$ cat config.mk
export PLATFORM = ihp-sg13g2
export DESIGN_NAME = axi4_interconnect_wr_addr_arbiter
export DESIGN_NICKNAME = d
export VERILOG_FILES = /design/src/rtl/axi4_ic_pkg.sv /design/src/rtl/axi4_ic_addr_fifo.sv /design/src/rtl/axi4_interconnect_wr_addr_arbiter.sv
export SDC_FILE = /design/constraint.sdc
export NUM_CORES = 1
export LEC_CHECK = 0
export BUFFER_PORTS_ARGS = -buffer_cell sg13g2_buf_2
export CORE_MARGIN = 30
export CORE_UTILIZATION = 50
export CTS_BUF_LIST = sg13g2_buf_4 sg13g2_buf_8
export DETAILED_ROUTE_END_ITERATION = 7
export GPL_TIMING_DRIVEN = 0
export PLACE_DENSITY = 0.86
export REMOVE_ABC_BUFFERS = 1
export SETUP_SLACK_MARGIN = 0.15
export SLEW_MARGIN = 40
export SYNTH_ARGS = -nofsm -noshare
export SYNTH_HDL_FRONTEND = slang
export SYNTH_SLANG_ARGS = --single-unit
$ cat constraint.sdc
create_clock -name clock -period 1.45 [get_ports clock]
set_clock_uncertainty 0.15 [all_clocks]
set_input_delay 0.0725 -clock clock [delete_from_list [all_inputs] [get_ports clock]]
set_output_delay 0.0725 -clock clock [all_outputs]
set_load 0.02 [all_outputs]
$ cat src/rtl/axi4_ic_pkg.sv
// rtl/axi4_ic_pkg.sv - shared types and constants for the AXI4 write-address arbiter
// Purpose: one-hot FSM encoding, slave-select field position, data-channel grant codes.
// Ports: none (package).
package axi4_ic_pkg;

  // One-hot arbiter states; PRI_IDLE names which master currently holds priority.
  typedef enum logic [3:0] {
    M0_PRI_IDLE = 4'b0001,
    M1_PRI_IDLE = 4'b0010,
    M0_ISSUE    = 4'b0100,
    M1_ISSUE    = 4'b1000
  } aw_state_e;

  // Slave-select field, counted down from the address width:
  // addr[AWIDTH-SLV_SEL_MSB : AWIDTH-SLV_SEL_LSB] keeps the decode valid for any AWIDTH.
  localparam int SLV_SEL_MSB = 1;
  localparam int SLV_SEL_LSB = 2;

  localparam logic [1:0] GRANT_M0 = 2'b01;
  localparam logic [1:0] GRANT_M1 = 2'b10;

  function automatic logic [3:0] slave_onehot(input logic [1:0] sel);
    return 4'b0001 << sel;
  endfunction

endpackage

$ cat src/rtl/axi4_ic_addr_fifo.sv
// rtl/axi4_ic_addr_fifo.sv - per-master FIFO of issued burst addresses
// Purpose: holds the address of every accepted burst until its last data beat completes.
// Ports: clock, resetn (async, active-low); push/push_data write an entry;
//        pop drops the head; full/empty status; head is the oldest entry.
module axi4_ic_addr_fifo #(
  parameter int WIDTH = 32,
  parameter int DEPTH = 4
) (
  input  logic             clock,
  input  logic             resetn,
  input  logic             push,
  input  logic [WIDTH-1:0] push_data,
  input  logic             pop,
  output logic             full,
  output logic             empty,
  output logic [WIDTH-1:0] head
);

  localparam int PW = $clog2(DEPTH);
  localparam logic [PW:0] FULL_CNT = (PW+1)'(DEPTH);

  logic [WIDTH-1:0] mem [DEPTH];
  logic [PW-1:0]    wr_ptr;
  logic [PW-1:0]    rd_ptr;
  logic [PW:0]      count;
  logic             do_push;
  logic             do_pop;

  assign full    = (count == FULL_CNT);
  assign empty   = (count == '0);
  assign head    = mem[rd_ptr];
  // A pop with nothing stored is dropped rather than corrupting the pointers.
  assign do_push = push && !full;
  assign do_pop  = pop && !empty;

  always_ff @(posedge clock or negedge resetn) begin
    if (!resetn) begin
      wr_ptr <= '0;
      rd_ptr <= '0;
      count  <= '0;
    end else begin
      // DEPTH is a power of two, so the pointers wrap naturally.
      if (do_push) wr_ptr <= wr_ptr + 1'b1;
      if (do_pop)  rd_ptr <= rd_ptr + 1'b1;
      if (do_push && !do_pop)      count <= count + 1'b1;
      else if (do_pop && !do_push) count <= count - 1'b1;
    end
  end

  // Storage needs no reset: entries are only visible through count.
  always_ff @(posedge clock) begin
    if (do_push) mem[wr_ptr] <= push_data;
  end

  a_pop_empty: assert property (@(posedge clock) disable iff (!resetn) !(pop && empty));

endmodule

$ cat src/rtl/axi4_interconnect_wr_addr_arbiter.sv
// rtl/axi4_interconnect_wr_addr_arbiter.sv - AW channel arbiter for 2 masters and 4 slaves
// Purpose: round-robin arbitration of M0/M1 write addresses, slave decode from the top
//          two address bits, and per-master address FIFOs that steer the data channel.
// Ports: clock, resetn (async, active-low);
//        AWVALID/AWADDR/AWLEN_M0/M1 in, AWREADY_M0/M1 out (one-cycle accept pulse);
//        AWVALID_S0..S3, AWADDR_S, AWLEN_S out, AWREADY_S0..S3 in;
//        wrDataChanGrant, wrLastDone in; wrDataChanAddr out (head of granted FIFO).
module axi4_interconnect_wr_addr_arbiter
  import axi4_ic_pkg::*;
#(
  parameter int AWIDTH     = 32,
  parameter int FIFO_DEPTH = 4
) (
  input  logic              clock,
  input  logic              resetn,
  input  logic              AWVALID_M0,
  input  logic [AWIDTH-1:0] AWADDR_M0,
  input  logic [7:0]        AWLEN_M0,
  output logic              AWREADY_M0,
  input  logic              AWVALID_M1,
  input  logic [AWIDTH-1:0] AWADDR_M1,
  input  logic [7:0]        AWLEN_M1,
  output logic              AWREADY_M1,
  output logic              AWVALID_S0,
  output logic              AWVALID_S1,
  output logic              AWVALID_S2,
  output logic              AWVALID_S3,
  output logic [AWIDTH-1:0] AWADDR_S,
  output logic [7:0]        AWLEN_S,
  input  logic              AWREADY_S0,
  input  logic              AWREADY_S1,
  input  logic              AWREADY_S2,
  input  logic              AWREADY_S3,
  input  logic [1:0]        wrDataChanGrant,
  input  logic              wrLastDone,
  output logic [AWIDTH-1:0] wrDataChanAddr
);

  aw_state_e         state;
  aw_state_e         state_next;
  logic [3:0]        awvalid_s;
  logic              elig0, elig1, slv_hs;
  logic              load0, load1, push0, push1, pop0, pop1;
  logic              full0, full1, empty0, empty1;
  logic [AWIDTH-1:0] head0, head1;
  logic [1:0]        sel0, sel1;

  assign sel0 = AWADDR_M0[AWIDTH-SLV_SEL_MSB : AWIDTH-SLV_SEL_LSB];
  assign sel1 = AWADDR_M1[AWIDTH-SLV_SEL_MSB : AWIDTH-SLV_SEL_LSB];

  assign AWVALID_S0 = awvalid_s[0];
  assign AWVALID_S1 = awvalid_s[1];
  assign AWVALID_S2 = awvalid_s[2];
  assign AWVALID_S3 = awvalid_s[3];

  assign pop0 = wrLastDone && (wrDataChanGrant == GRANT_M0);
  assign pop1 = wrLastDone && (wrDataChanGrant == GRANT_M1);

  always_comb begin
    // While a master's accept pulse is high it is still presenting the old request,
    // so it must not be granted again in that cycle.
    elig0      = AWVALID_M0 && !full0 && !AWREADY_M0;
    elig1      = AWVALID_M1 && !full1 && !AWREADY_M1;
    slv_hs     = |(awvalid_s & {AWREADY_S3, AWREADY_S2, AWREADY_S1, AWREADY_S0});
    state_next = state;
    load0      = 1'b0;
    load1      = 1'b0;
    push0      = 1'b0;
    push1      = 1'b0;
    case (state)
      M0_PRI_IDLE: begin
        if (elig0) begin
          state_next = M0_ISSUE;
          load0      = 1'b1;
        end else if (elig1) begin
          state_next = M1_ISSUE;
          load1      = 1'b1;
        end
      end
      M1_PRI_IDLE: begin
        if (elig1) begin
          state_next = M1_ISSUE;
          load1      = 1'b1;
        end else if (elig0) begin
          state_next = M0_ISSUE;
          load0      = 1'b1;
        end
      end
      // After a handshake priority passes to the other master.
      M0_ISSUE: begin
        if (slv_hs) begin
          state_next = M1_PRI_IDLE;
          push0      = 1'b1;
        end
      end
      M1_ISSUE: begin
        if (slv_hs) begin
          state_next = M0_PRI_IDLE;
          push1      = 1'b1;
        end
      end
      default: state_next = M0_PRI_IDLE;
    endcase
  end

  always_ff @(posedge clock or negedge resetn) begin
    if (!resetn) begin
      state      <= M0_PRI_IDLE;
      awvalid_s  <= '0;
      AWADDR_S   <= '0;
      AWLEN_S    <= '0;
      AWREADY_M0 <= 1'b0;
      AWREADY_M1 <= 1'b0;
    end else begin
      state      <= state_next;
      AWREADY_M0 <= push0;
      AWREADY_M1 <= push1;
      if (load0) begin
        AWADDR_S  <= AWADDR_M0;
        AWLEN_S   <= AWLEN_M0;
        awvalid_s <= slave_onehot(sel0);
      end else if (load1) begin
        AWADDR_S  <= AWADDR_M1;
        AWLEN_S   <= AWLEN_M1;
        awvalid_s <= slave_onehot(sel1);
      end else if (slv_hs) begin
        awvalid_s <= '0;
      end
    end
  end

  axi4_ic_addr_fifo #(.WIDTH(AWIDTH), .DEPTH(FIFO_DEPTH)) u_fifo0 (
    .clock     (clock),
    .resetn    (resetn),
    .push      (push0),
    .push_data (AWADDR_S),
    .pop       (pop0),
    .full      (full0),
    .empty     (empty0),
    .head      (head0)
  );

  axi4_ic_addr_fifo #(.WIDTH(AWIDTH), .DEPTH(FIFO_DEPTH)) u_fifo1 (
    .clock     (clock),
    .resetn    (resetn),
    .push      (push1),
    .push_data (AWADDR_S),
    .pop       (pop1),
    .full      (full1),
    .empty     (empty1),
    .head      (head1)
  );

  always_comb begin
    wrDataChanAddr = '0;
    if (wrDataChanGrant == GRANT_M0 && !empty0)      wrDataChanAddr = head0;
    else if (wrDataChanGrant == GRANT_M1 && !empty1) wrDataChanAddr = head1;
  end

endmodule

# --- After elaboration in Yosys (flattened, before gate mapping) ---
# Memory sizes are Yosys's and may differ from the RTL's.
# Cells that the tools add are included.
totals:
  regBits: 64
  ram_bits: 256
  input_bits: 91
  out_inout_bits: 78
  wordCells: 104
  memories: 2
op_classes:
  add_sub_neg: 8
  n_eq_ne: 12
  shifts: 2
  muxes: 33
  bitwise: 1
  n_reduce_logical: 34
mem_list:
  columns: ["name", "words", "width", "rd", "rd_clocked_by_memory_dff", "wr", "line", "rtl"]
  rows:
  - ["u_fifo0.mem", 4, 32, 1, 0, 1, "axi4_ic_addr_fifo.sv:22", "logic [WIDTH-1:0] mem [DEPTH];"]
  - ["u_fifo1.mem", 4, 32, 1, 0, 1, "axi4_ic_addr_fifo.sv:22", null]
ops:
  columns: ["cell", "n"]
  rows:
  - ["2-to-1 mux 32 bit", 4]
  - ["2-to-1 mux 4 bit", 9]
  - ["logical AND 1 bit", 16]
  - ["2-to-1 mux 8 bit", 2]
  - ["one-hot mux 4 bit (4 select lines)", 1]
  - ["2-to-1 mux 3 bit", 4]
  - ["2-to-1 mux 1 bit", 11]
  - ["logical NOT 1 bit", 10]
  - ["adder 2 x 1 -> 2 bit (second input constant)", 4]
  - ["<< shifter 1 x 2 -> 4 bit (first input constant)", 2]
  - ["adder 3 x 1 -> 3 bit (second input constant)", 2]
  - ["== test 3 bit (second input constant)", 2]
  - ["logical NOT 3 bit", 2]
  - ["inequality test 3 bit (second input constant)", 2]
  - ["nonzero test 2 bit", 3]
  - ["subtractor 3 x 1 -> 3 bit (second input constant)", 2]
  - ["AND 4 bit", 1]
  - ["== test 4 x 1 -> 1 bit (second input constant)", 1]
  - ["== test 4 x 2 -> 1 bit (second input constant)", 1]
  - ["== test 4 x 3 -> 1 bit (second input constant)", 1]
  - ["== test 4 bit (second input constant)", 1]
  - ["inequality test 2 bit (second input constant)", 2]
  - ["one-hot mux 1 bit (2 select lines)", 2]
  - ["AND reduction 4 bit", 1]
  - ["other kinds (4)", 4]

# --- Logic depth before layout (Yosys ltp) ---
# Gate-level depths: netlist of run 1.
depth:
  depth_word: 9
  mapped_depth: 10

# --- Cells and area by module ---
# From an unflattened synthesis of run 1, not the netlist that was laid out.
unflattened:
  cells_unflattened: 1011
  area_unflattened_um2: 27553.6
modules_own_cells:
  columns: ["module", "instances", "cells_per_inst", "area_per_inst_um2", "seq_area_each_um2"]
  rows:
  - ["axi4_ic_addr_fifo (u_fifo1)", 1, 362, 11022.5, 6613.5]
  - ["axi4_ic_addr_fifo (u_fifo0)", 1, 362, 11000.7, 6613.5]
  - ["axi4_interconnect_wr_addr_arbiter", 1, 287, 5530.4, 2449.4]

# --- Least setup slack after synthesis of run 1 ---
# OpenSTA, ideal clock, no wires.
synth_path:
  path_type: "register to register"
  from: "reg state[3]"
  to: "mem u_fifo1.mem[0][10]"
  setup_time_ns: 0.122
  arrival_time_ns: 1.229
  slack_ns: -0.052
  path_stages_with_launch: 10
  path_buffers: 4
  cell_sequence: "dfrbpq_1 > buf_8 > nor2b_2 > nand3b_1 > buf_4 > nand3b_1 > buf_4 > nor3_2 > buf_8 > mux2_1"
synth_via:
  elab_chain_cells: 5
synth_lines:
  columns: ["element", "line", "rtl"]
  rows:
  - ["from (decl)", "axi4_interconnect_wr_addr_arbiter.sv:39", "aw_state_e state;"]
  - ["from (signal assigned)", "axi4_interconnect_wr_addr_arbiter.sv:115", "state <= state_next;"]
  - ["== test 4 bit", "axi4_interconnect_wr_addr_arbiter.sv:70", "case (state)"]
  - ["2-to-1 mux 1 bit", "axi4_interconnect_wr_addr_arbiter.sv:70", null]
  - ["logical AND 1 bit", "axi4_ic_addr_fifo.sv:33", "assign do_push = push && !full;"]
  - ["2-to-1 mux 1 bit", "axi4_ic_addr_fifo.sv:52", "if (do_push) mem[wr_ptr] <= push_data;"]
  - ["2-to-1 mux 1 bit (implied by the code)", "axi4_ic_addr_fifo.sv:52", null]
  - ["to (decl)", "axi4_ic_addr_fifo.sv:22", null]
# No other way between the ends.

# --- Worst setup path after layout of run 1 ---
layout_path:
  from: "reg awvalid_s[2]"
  to: "reg u_fifo0.count[1]"
layout_via:
  elab_chain_cells: 8
  elab_cells_between_ends: 10
  classes_between: "mux: 3; bitwise: 1; reduce/logical: 6"
layout_lines:
  columns: ["element", "line", "rtl"]
  rows:
  - ["from (decl)", "axi4_interconnect_wr_addr_arbiter.sv:41", "logic [3:0] awvalid_s;"]
  - ["from (signal assigned)", "axi4_interconnect_wr_addr_arbiter.sv:121", "awvalid_s <= slave_onehot(sel0);"]
  - ["from (signal assigned)", "axi4_interconnect_wr_addr_arbiter.sv:125", "awvalid_s <= slave_onehot(sel1);"]
  - ["AND 4 bit *", "axi4_interconnect_wr_addr_arbiter.sv:64", "slv_hs = |(awvalid_s & {AWREADY_S3, AWREADY_S2, AWREADY_S1, AWREADY_S0});"]
  - ["OR reduction 4 bit *", "axi4_interconnect_wr_addr_arbiter.sv:64", null]
  - ["2-to-1 mux 1 bit *", "axi4_interconnect_wr_addr_arbiter.sv:91", "if (slv_hs) begin"]
  - ["2-to-1 mux 1 bit *", "axi4_interconnect_wr_addr_arbiter.sv:70", null]
  - ["logical AND 1 bit *", "axi4_ic_addr_fifo.sv:33", null]
  - ["logical NOT 1 bit", "axi4_ic_addr_fifo.sv:46", "else if (do_pop && !do_push) count <= count - 1'b1;"]
  - ["logical AND 1 bit", "axi4_ic_addr_fifo.sv:46", null]
  - ["nonzero test 2 bit (no source line)", null, null]
  - ["to (signal assigned)", "axi4_ic_addr_fifo.sv:45", "if (do_push && !do_pop) count <= count + 1'b1;"]
  - ["to (signal assigned)", "axi4_ic_addr_fifo.sv:46", null]
  - ["to (decl)", "axi4_ic_addr_fifo.sv:25", "logic [PW:0] count;"]
# Every way passes the cells marked *; elsewhere a longest branch is shown, timed or not.
# A chain may end at the register's enable or synchronous reset.

==> out/results.tsv, run 1 <==
stage	metric	value	unit
floorplanning	dieArea	85800	um2
sta	fanout_violations	0	
run	cap_violations	0	
route	drc_errors	0	
floorplanning	io_pins	169	
setup_path	worst_setup_path_end_kind	flip-flop	
status	violations	setup timing	
logic_synthesis	syn_avg_cell_area	24.7	um2
finish	utilization	0.751	
placement	gp_congestion	0.553	
finish	stdcell_count	1875	
clock_tree	cts.sink_count	320	
grt	grt_usage	0.112	
setup_path	worstPathMaxFanout	3	
floorplanning	coreArea	53600	um2
floorplanning	tapCellCount	0	
logic_synthesis	ys_seq_elements	320	
grt	antenna_found_initial	0	
route	vias	12400	
sta	final_max_slew_viol_count	0	
sta	clock.fmax	525	MHz
min_path	hold_class	in2reg	
grt	grt_pass1_wl	107000	um
grt	grt_max_degree	9	
clock_tree	cts-root-buf	buf_8	
logic_synthesis	yosysTopAreaCell	dfrbpq_1	
finish	multi_input_area	10200	um2
sta	whs	0.0680	ns
sta	max-slew-margin-rel	0.883	
floorplanning	start_util	0.507	
finish	stdcell_area	40200	um2
setup_path	arrival	1.90	ns
power_and_ir_drop	p_leak	1320	nW
setup_path	worst_path_max_delay_cell	dfrbpq_2	
sta	fin_ws	-0.453	ns
clock_tree	htree_num_levels	3	
placement	dp_cells	1549	
finish	n_antenna_cell	0	
setup_path	critPathKind	reg2reg	
sta	setup_viol_count_final	341	
logic_synthesis	yosysSeqAreaShare	0.578	
setup_path	rr_endpoint	u_fifo0.count[1]	
route	wl	82100	um
floorplanning	die_w	293	um
power_and_ir_drop	power_density	987	nW/um2
setup_path	r2r_start	awvalid_s[2]	
setup_path	cpPeakStageDelay	0.20	ns
sta	worstMarginPinSlew	0.293	ns
floorplanning	std_cell_rows	61	
finish	regArea	15700	um2
setup_path	r2r_cells	14	
route	first_pass_iters	5	
floorplanning	die_y	293	um
logic_synthesis	synth_warnings	1	
clock_tree	clk_pin_slew	0.04	ns
setup_path	cp_data_required_time	1.45	ns
placement	placed_cell_area	30400	um2
sta	finalCritPeriodShare	1.31	
finish	mostFrequentLayoutCells	dfrbpq_1 (304), mux2_1 (274), tiehi (256), buf_2 (173), buf_8 (157)	
route	wire_per_inst	43.8	um
grt	overflow	0	
setup_path	crit_buf_inv	9	
min_path	worstHoldEndpoint	u_fifo0.rd_ptr[0]	
sta	finalSetupTns	-75.40	ns
setup_path	startpoint_type	flip-flop	
logic_synthesis	synthTopCellsByArea	dfrbpq_1 (58%), mux2_1 (18%), mux4_1 (9.0%), a22oi_1 (2.8%), buf_1 (1.9%)	
min_path	hp-start	wrDataChanGrant[1]	
sta	rsz0062_at_grt	yes	
setup_path	ff2ff_setup_slack	-0.45	ns
logic_synthesis	synth_cell_types	33	
placement	hpwl	45900	um
finish	fin_nets	1968	
finish	drive_gt1_frac	0.283	
route	postRouteAntennaNets	0	
route	avgViaCountPerCell	6.62	
power_and_ir_drop	ir_drop	17800	uV
grt	grt_pass1_vias	12100	
setup_path	crit_family	buffers and inverters	
clock_tree	clock_latency	0.30	ns
finish	nFillCells	1771	
placement	io_buffers	168	
sta	hold_viol_final	0	
finish	syn2layout_area_growth	48.2	%
route	drt_iter0_drc	1249	
logic_synthesis	post-synth-top-area-fraction	0.578	
min_path	hold_depth	4	
logic_synthesis	synthesis.area	27100	um2
finish	final_common_cell	dfrbpq_1	
status	outcome	finished, violations left	
clock_tree	clock_path_buffers	3	
setup_path	cpMostUsedCell	buf_2	
setup_path	path_cells	a22oi_1, nand2_2, buf_8, nand3_1, buf_1, buf_2, buf_2, buf_2, buf_2, buf_1, buf_1, buf_2, mux2_1, xor2_1	
clock_tree	cts_tree	done	
clock_tree	cts_inserted_buffers	49	
logic_synthesis	syn_inst	1098	
sta	min_period	1.90	ns
==> tightest hold or removal path: stages <==
cell and delay, ns:
buf_2 0.08, nand3b_1 0.12, nor2_1 0.12, xor2_1 0.08
==> layout make-up <==
type / count / area share
sequential: 320 / 0.390
timing repair buffer: 588 / 0.271
multi-input combinational: 588 / 0.253
tie: 256 / 0.0462
clock buffer: 49 / 0.0287
inverter: 74 / 0.0102
==> logic make-up (layout without fill, tap and decap cells) <==
group | Yosys count | in the layout | synth area share
other | 1 | 256 | 0.000267
multiplexers | 340 | 340 | 0.274
flip-flops | 320 | 320 | 0.578
XOR/XNOR | 11 | 11 | 0.00588
AO/OA/AOI/OAI | 126 | 126 | 0.0476
AND/OR/NAND/NOR | 111 | 111 | 0.0364
buffers and inverters | 189 | 711 | 0.0578
==> synth_stat cells <==
library cell,number
tiehi,1
nand4_1,1
or2_1,4
nor2_1,11
and2_1,5
a21oi_1,39
xnor2_1,8
nor4_1,6
nor3_1,12
and3_1,3
dfrbpq_1,320
mux4_1,64
nand3_1,10
nor2_2,1
and4_1,2
o21ai_1,12
buf_4,13
a22oi_1,69
buf_16,1
buf_1,71
nor2b_2,1
a21o_1,3
a221oi_1,3
nor2b_1,1
mux2_1,276
buf_8,10
nand2b_1,4
xor2_1,3
buf_2,20
nand3b_1,6
inv_1,74
nand2_1,42
nor3_2,2
==> worst max-delay path by stage <==
stage / startpoint / to / slack [ns] / cells after the start
after global placement: awvalid_s[0] / u_fifo1.mem[1][26] / -3.25 / 5
after detailed placement: awvalid_s[0] / u_fifo1.mem[0][23] / -1.16 / 9
final: awvalid_s[2] / u_fifo0.count[1] / -0.45 / 14
after CTS: awvalid_s[0] / u_fifo1.mem[1][5] / -0.13 / 11
after global routing: state[1] / u_fifo0.count[1] / -0.49 / 13
after floorplan: awvalid_s[0] / u_fifo1.mem[1][0] / -1.53 / 5
==> through the flow <==
stage          setup slack, ns  power, mW
3_3_place_gp             -3.25       28.3
3_5_place_dp             -1.16       28.8
5_1_grt                 -0.492       40.9
4_1_cts                 -0.127       36.8
2_1_floorplan            -1.53       25.6
6_report                -0.453       39.7
==> metal layers <==
layer | global-route usage | routed length [um] | vias up
Metal1 | - | - | 5576
Metal2 | 0.289 | 43200 | 6040
Metal3 | 0.160 | 31100 | 784
Metal4 | 0.0143 | 7750 | 12
Metal5 | 0 | 108 | -
==> timing repair <==
| item | 4_1_cts | 5_1_grt |
|---|---|---|
| setup endpoints to repair | 360 | 365 |
| hold endpoints to repair | 47 | 0 |
| cloned | 0 | 0 |
| pin swaps | 72 | 71 |
| gates resized for setup | 487 | 152 |
| hold buffers | 84 | 0 |
| setup buffers | 123 | 70 |
==> power breakdown <==
part           total, mW  switching (mW)  internal (mW)
clock               4.84            2.34           2.50
sequential          19.1            1.81           17.3
combinational       15.8            6.51           9.26
==> sequential cells by signal, indices dropped and copies added, names as in the netlist <==
register	flops
u_fifo0.count	3
u_fifo1.wr_ptr	2
u_fifo1.mem	128
AWREADY_M0	1
u_fifo0.rd_ptr	2
AWADDR_S	32
u_fifo1.rd_ptr	2
state	4
u_fifo0.mem	128
awvalid_s	4
u_fifo1.count	3
u_fifo0.wr_ptr	2
AWLEN_S	8
AWREADY_M1	1
(Power assumes the default switching activity.)
==> run 2, diff against run 1 <==
Settings changed: CORE_UTILIZATION 50 to 54, PLACE_DENSITY 0.86 to 0.91.
==> run 2 against run 1 <==
The flow still finishes with violations (setup timing). Fmax fell by 3.7%. Die area fell by 5.9%. Critical path depth rose by 1. Worst hold slack improved by 0.017 ns. Sequential power barely moved. Design area rose by 0.11%. Cell count rose by 1.9%. First-iteration DRC count fell by 3.4%. Via count rose by 5.5%. Worst setup slack got worse by 0.074 ns. Largest cell class unchanged.
==> out/results.tsv, run 2 (synthesis results as in run 1) <==
stage	metric	value	unit	change
route	maxUsedRoutingLayer	Metal5		unchanged
floorplanning	dieArea	80800	um2	was 85,800 um2
route	dr_wl_metal3	32300	um	was 31,100 um
status	violations	setup timing		unchanged
clock_tree	cts_inserted_buffers	49		unchanged
finish	final_common_cell	dfrbpq_1		unchanged
route	postRouteAntennaNets	0		unchanged
grt	overflow	0		unchanged
finish	drive_gt1_frac	0.265		was 0.283
grt	grt_pass1_wl	109000	um	was 107,000 um
power_and_ir_drop	p_leak	1100	nW	was 1320 nW
grt	grt_usage	0.122		was 0.112
sta	clock.fmax	506	MHz	was 525 MHz
setup_path	worstPathMaxFanout	3		unchanged
sta	max-slew-margin-rel	0.868		was 0.883
floorplanning	die_w	284	um	was 293 um
sta	setup_viol_count_final	345		was 341
run	cap_violations	0		unchanged
grt	grt_max_degree	9		unchanged
placement	io_buffers	168		unchanged
grt	antenna_found_initial	0		unchanged
setup_path	worst_setup_path_end_kind	flip-flop		unchanged
setup_path	startpoint_type	flip-flop		unchanged
finish	syn2layout_area_growth	48.4	%	was 48.2%
min_path	hold_class	in2reg		unchanged
route	vias	13100		was 12,400
floorplanning	std_cell_rows	59		was 61
setup_path	cp_data_required_time	1.48	ns	was 1.45 ns
power_and_ir_drop	total_power	39.8	mW	was 39.7 mW
finish	multi_input_area	10100	um2	was 10,200 um2
clock_tree	clock_path_buffers	3		unchanged
finish	largestRegisters	u_fifo0.mem x128, u_fifo1.mem x128, AWADDR_S x32		unchanged
floorplanning	io_pins	169		unchanged
sta	whs	0.0847	ns	was 0.0680 ns
sta	fin_ws	-0.527	ns	was -0.453 ns
clock_tree	clock_latency	0.30	ns	about the same
clock_tree	cts.sink_count	320		unchanged
power_and_ir_drop	ir_drop	43100	uV	was 17,800 uV
route	first_pass_iters	5		unchanged
finish	fin_nets	2004		was 1,968
finish	nFillCells	1411		was 1,771
floorplanning	tapCellCount	0		unchanged
status	outcome	finished, violations left		unchanged
grt	grt_pass1_vias	12400		was 12,100
placement	hpwl	45900	um	about the same
floorplanning	die_y	284	um	was 293 um
route	routed-wl-metal4	10200	um	was 7750 um
sta	rsz0062_at_grt	yes		unchanged
sta	finalCritPeriodShare	1.36		was 1.31
sta	min_period	1.98	ns	was 1.90 ns
clock_tree	clk_pin_slew	0.04	ns	about the same
sta	hold_viol_final	0		unchanged
sta	final_max_slew_viol_count	0		unchanged
clock_tree	htree_num_levels	3		unchanged
setup_path	r2r_start	awvalid_s[3]		was awvalid_s[2]
floorplanning	start_util	0.544		was 0.507
route	drt_iter0_drc	1206		was 1,249
route	drc_errors	0		unchanged
clock_tree	cts-root-buf	buf_8		unchanged
route	wl_metal2	44600	um	was 43,200 um
sta	fanout_violations	0		unchanged
route	avgViaCountPerCell	6.85		was 6.62
placement	gp_congestion	0.567		was 0.553
finish	n_antenna_cell	0		unchanged
min_path	hp-start	AWVALID_M1		was wrDataChanGrant[1]
clock_tree	cts_tree	done		unchanged
setup_path	critPathKind	reg2reg		unchanged
power_and_ir_drop	power_density	989	nW/um2	was 987 nW/um2
setup_path	startpoint	awvalid_s[3]		was awvalid_s[2]
route	wire_per_inst	45.7	um	was 43.8 um
route	wl	87400	um	was 82,100 um
setup_path	arrival	2.00	ns	was 1.90 ns
finish	mostFrequentLayoutCells	dfrbpq_1 (306), mux2_1 (276), tiehi (256), buf_2 (175), buf_8 (156)		was dfrbpq_1 (304), mux2_1 (274), tiehi (256), buf_2 (173), buf_8 (157)
finish	regArea	15700	um2	about the same
floorplanning	coreArea	49900	um2	was 53,600 um2
sta	worstMarginPinSlew	0.332	ns	was 0.293 ns
[run 2: cell count changes in the layout (fill, tap and decap cells not counted), moves of 2 or more]
cell / previous run / this run
buf_16: 96 / 94
a21oi_2: 35 / 25
dfrbpq_2: 16 / 14
a21oi_1: 4 / 14
dfrbpq_1: 304 / 306
mux2_1: 274 / 276
mux2_2: 2 / 0
buf_2: 173 / 175
buf_1: 107 / 153
buf_4: 20 / 12
[run 2: final timing paths]
kind                                       to  cells after the start  slack (ns)
max                         u_fifo1.wr_ptr[0]                     15       -0.53
min                                  state[3]                      6        0.08
max reg2reg                 u_fifo1.wr_ptr[0]                     15       -0.53
min reg2reg                u_fifo1.mem[0][12]                      1        0.17
max in group asynchronous         AWADDR_S[6]                      5        0.13
min in group asynchronous    u_fifo1.count[0]                      2        0.14
[run 2: cell type report]
cell class | instances | area share
tie | 256 | 0.0461
multi-input combinational | 588 | 0.252
sequential | 320 | 0.390
clock buffer | 49 | 0.0287
inverter | 74 | 0.0102
timing repair buffer | 624 | 0.273
[run 2: power by group]
group          switching, mW  internal, mW
logic                   6.73          9.02
registers               1.91          17.3
clock network           2.37          2.50
[run 2: worst max-delay path: stages, from the launching register on]
cell,delay (ns)
dfrbpq_2,0.24
a22oi_1,0.17
buf_2,0.13
a221oi_1,0.22
buf_1,0.14
buf_2,0.08
buf_2,0.08
buf_2,0.09
buf_2,0.08
buf_2,0.07
buf_2,0.06
buf_2,0.06
buf_2,0.07
buf_2,0.07
buf_2,0.07
xnor2_1,0.08
[run 2: layer usage]
metal / vias to the layer above / GRT usage
Metal1: 5636 / -
Metal2: 6410 / 0.318
Metal3: 1011 / 0.170
Metal4: 36 / 0.0155
Metal5: - / 0
[run 2: what timing repair did]
| action | 4_1_cts | 5_1_grt |
|---|---|---|
| resized for setup | 429 | 176 |
| setup buffers | 156 | 76 |
| hold endpoints to repair | 48 | 0 |
| pin swaps | 58 | 42 |
| endpoints found under the setup margin | 352 | 355 |
| hold buffers | 84 | 0 |
[run 2: through the flow]
| stage | setup slack, ns | utilization | cell area (um2) | setup TNS (ns) | std cells |
|---|---|---|---|---|---|
| detailed placement | -1.03 | 0.609 | 30400 | -212.51 | 1547 |
| floorplan | -1.53 | - | 27800 | -310.51 | 1238 |
| finish | -0.527 | 0.807 | 40300 | -97.32 | 1911 |
| global placement | -3.13 | 0.588 | 29300 | -702.29 | 1406 |
| global route | -0.601 | 0.807 | 40300 | -103.86 | 1911 |
| CTS | -0.157 | 0.755 | 37700 | -9.24 | 1836 |
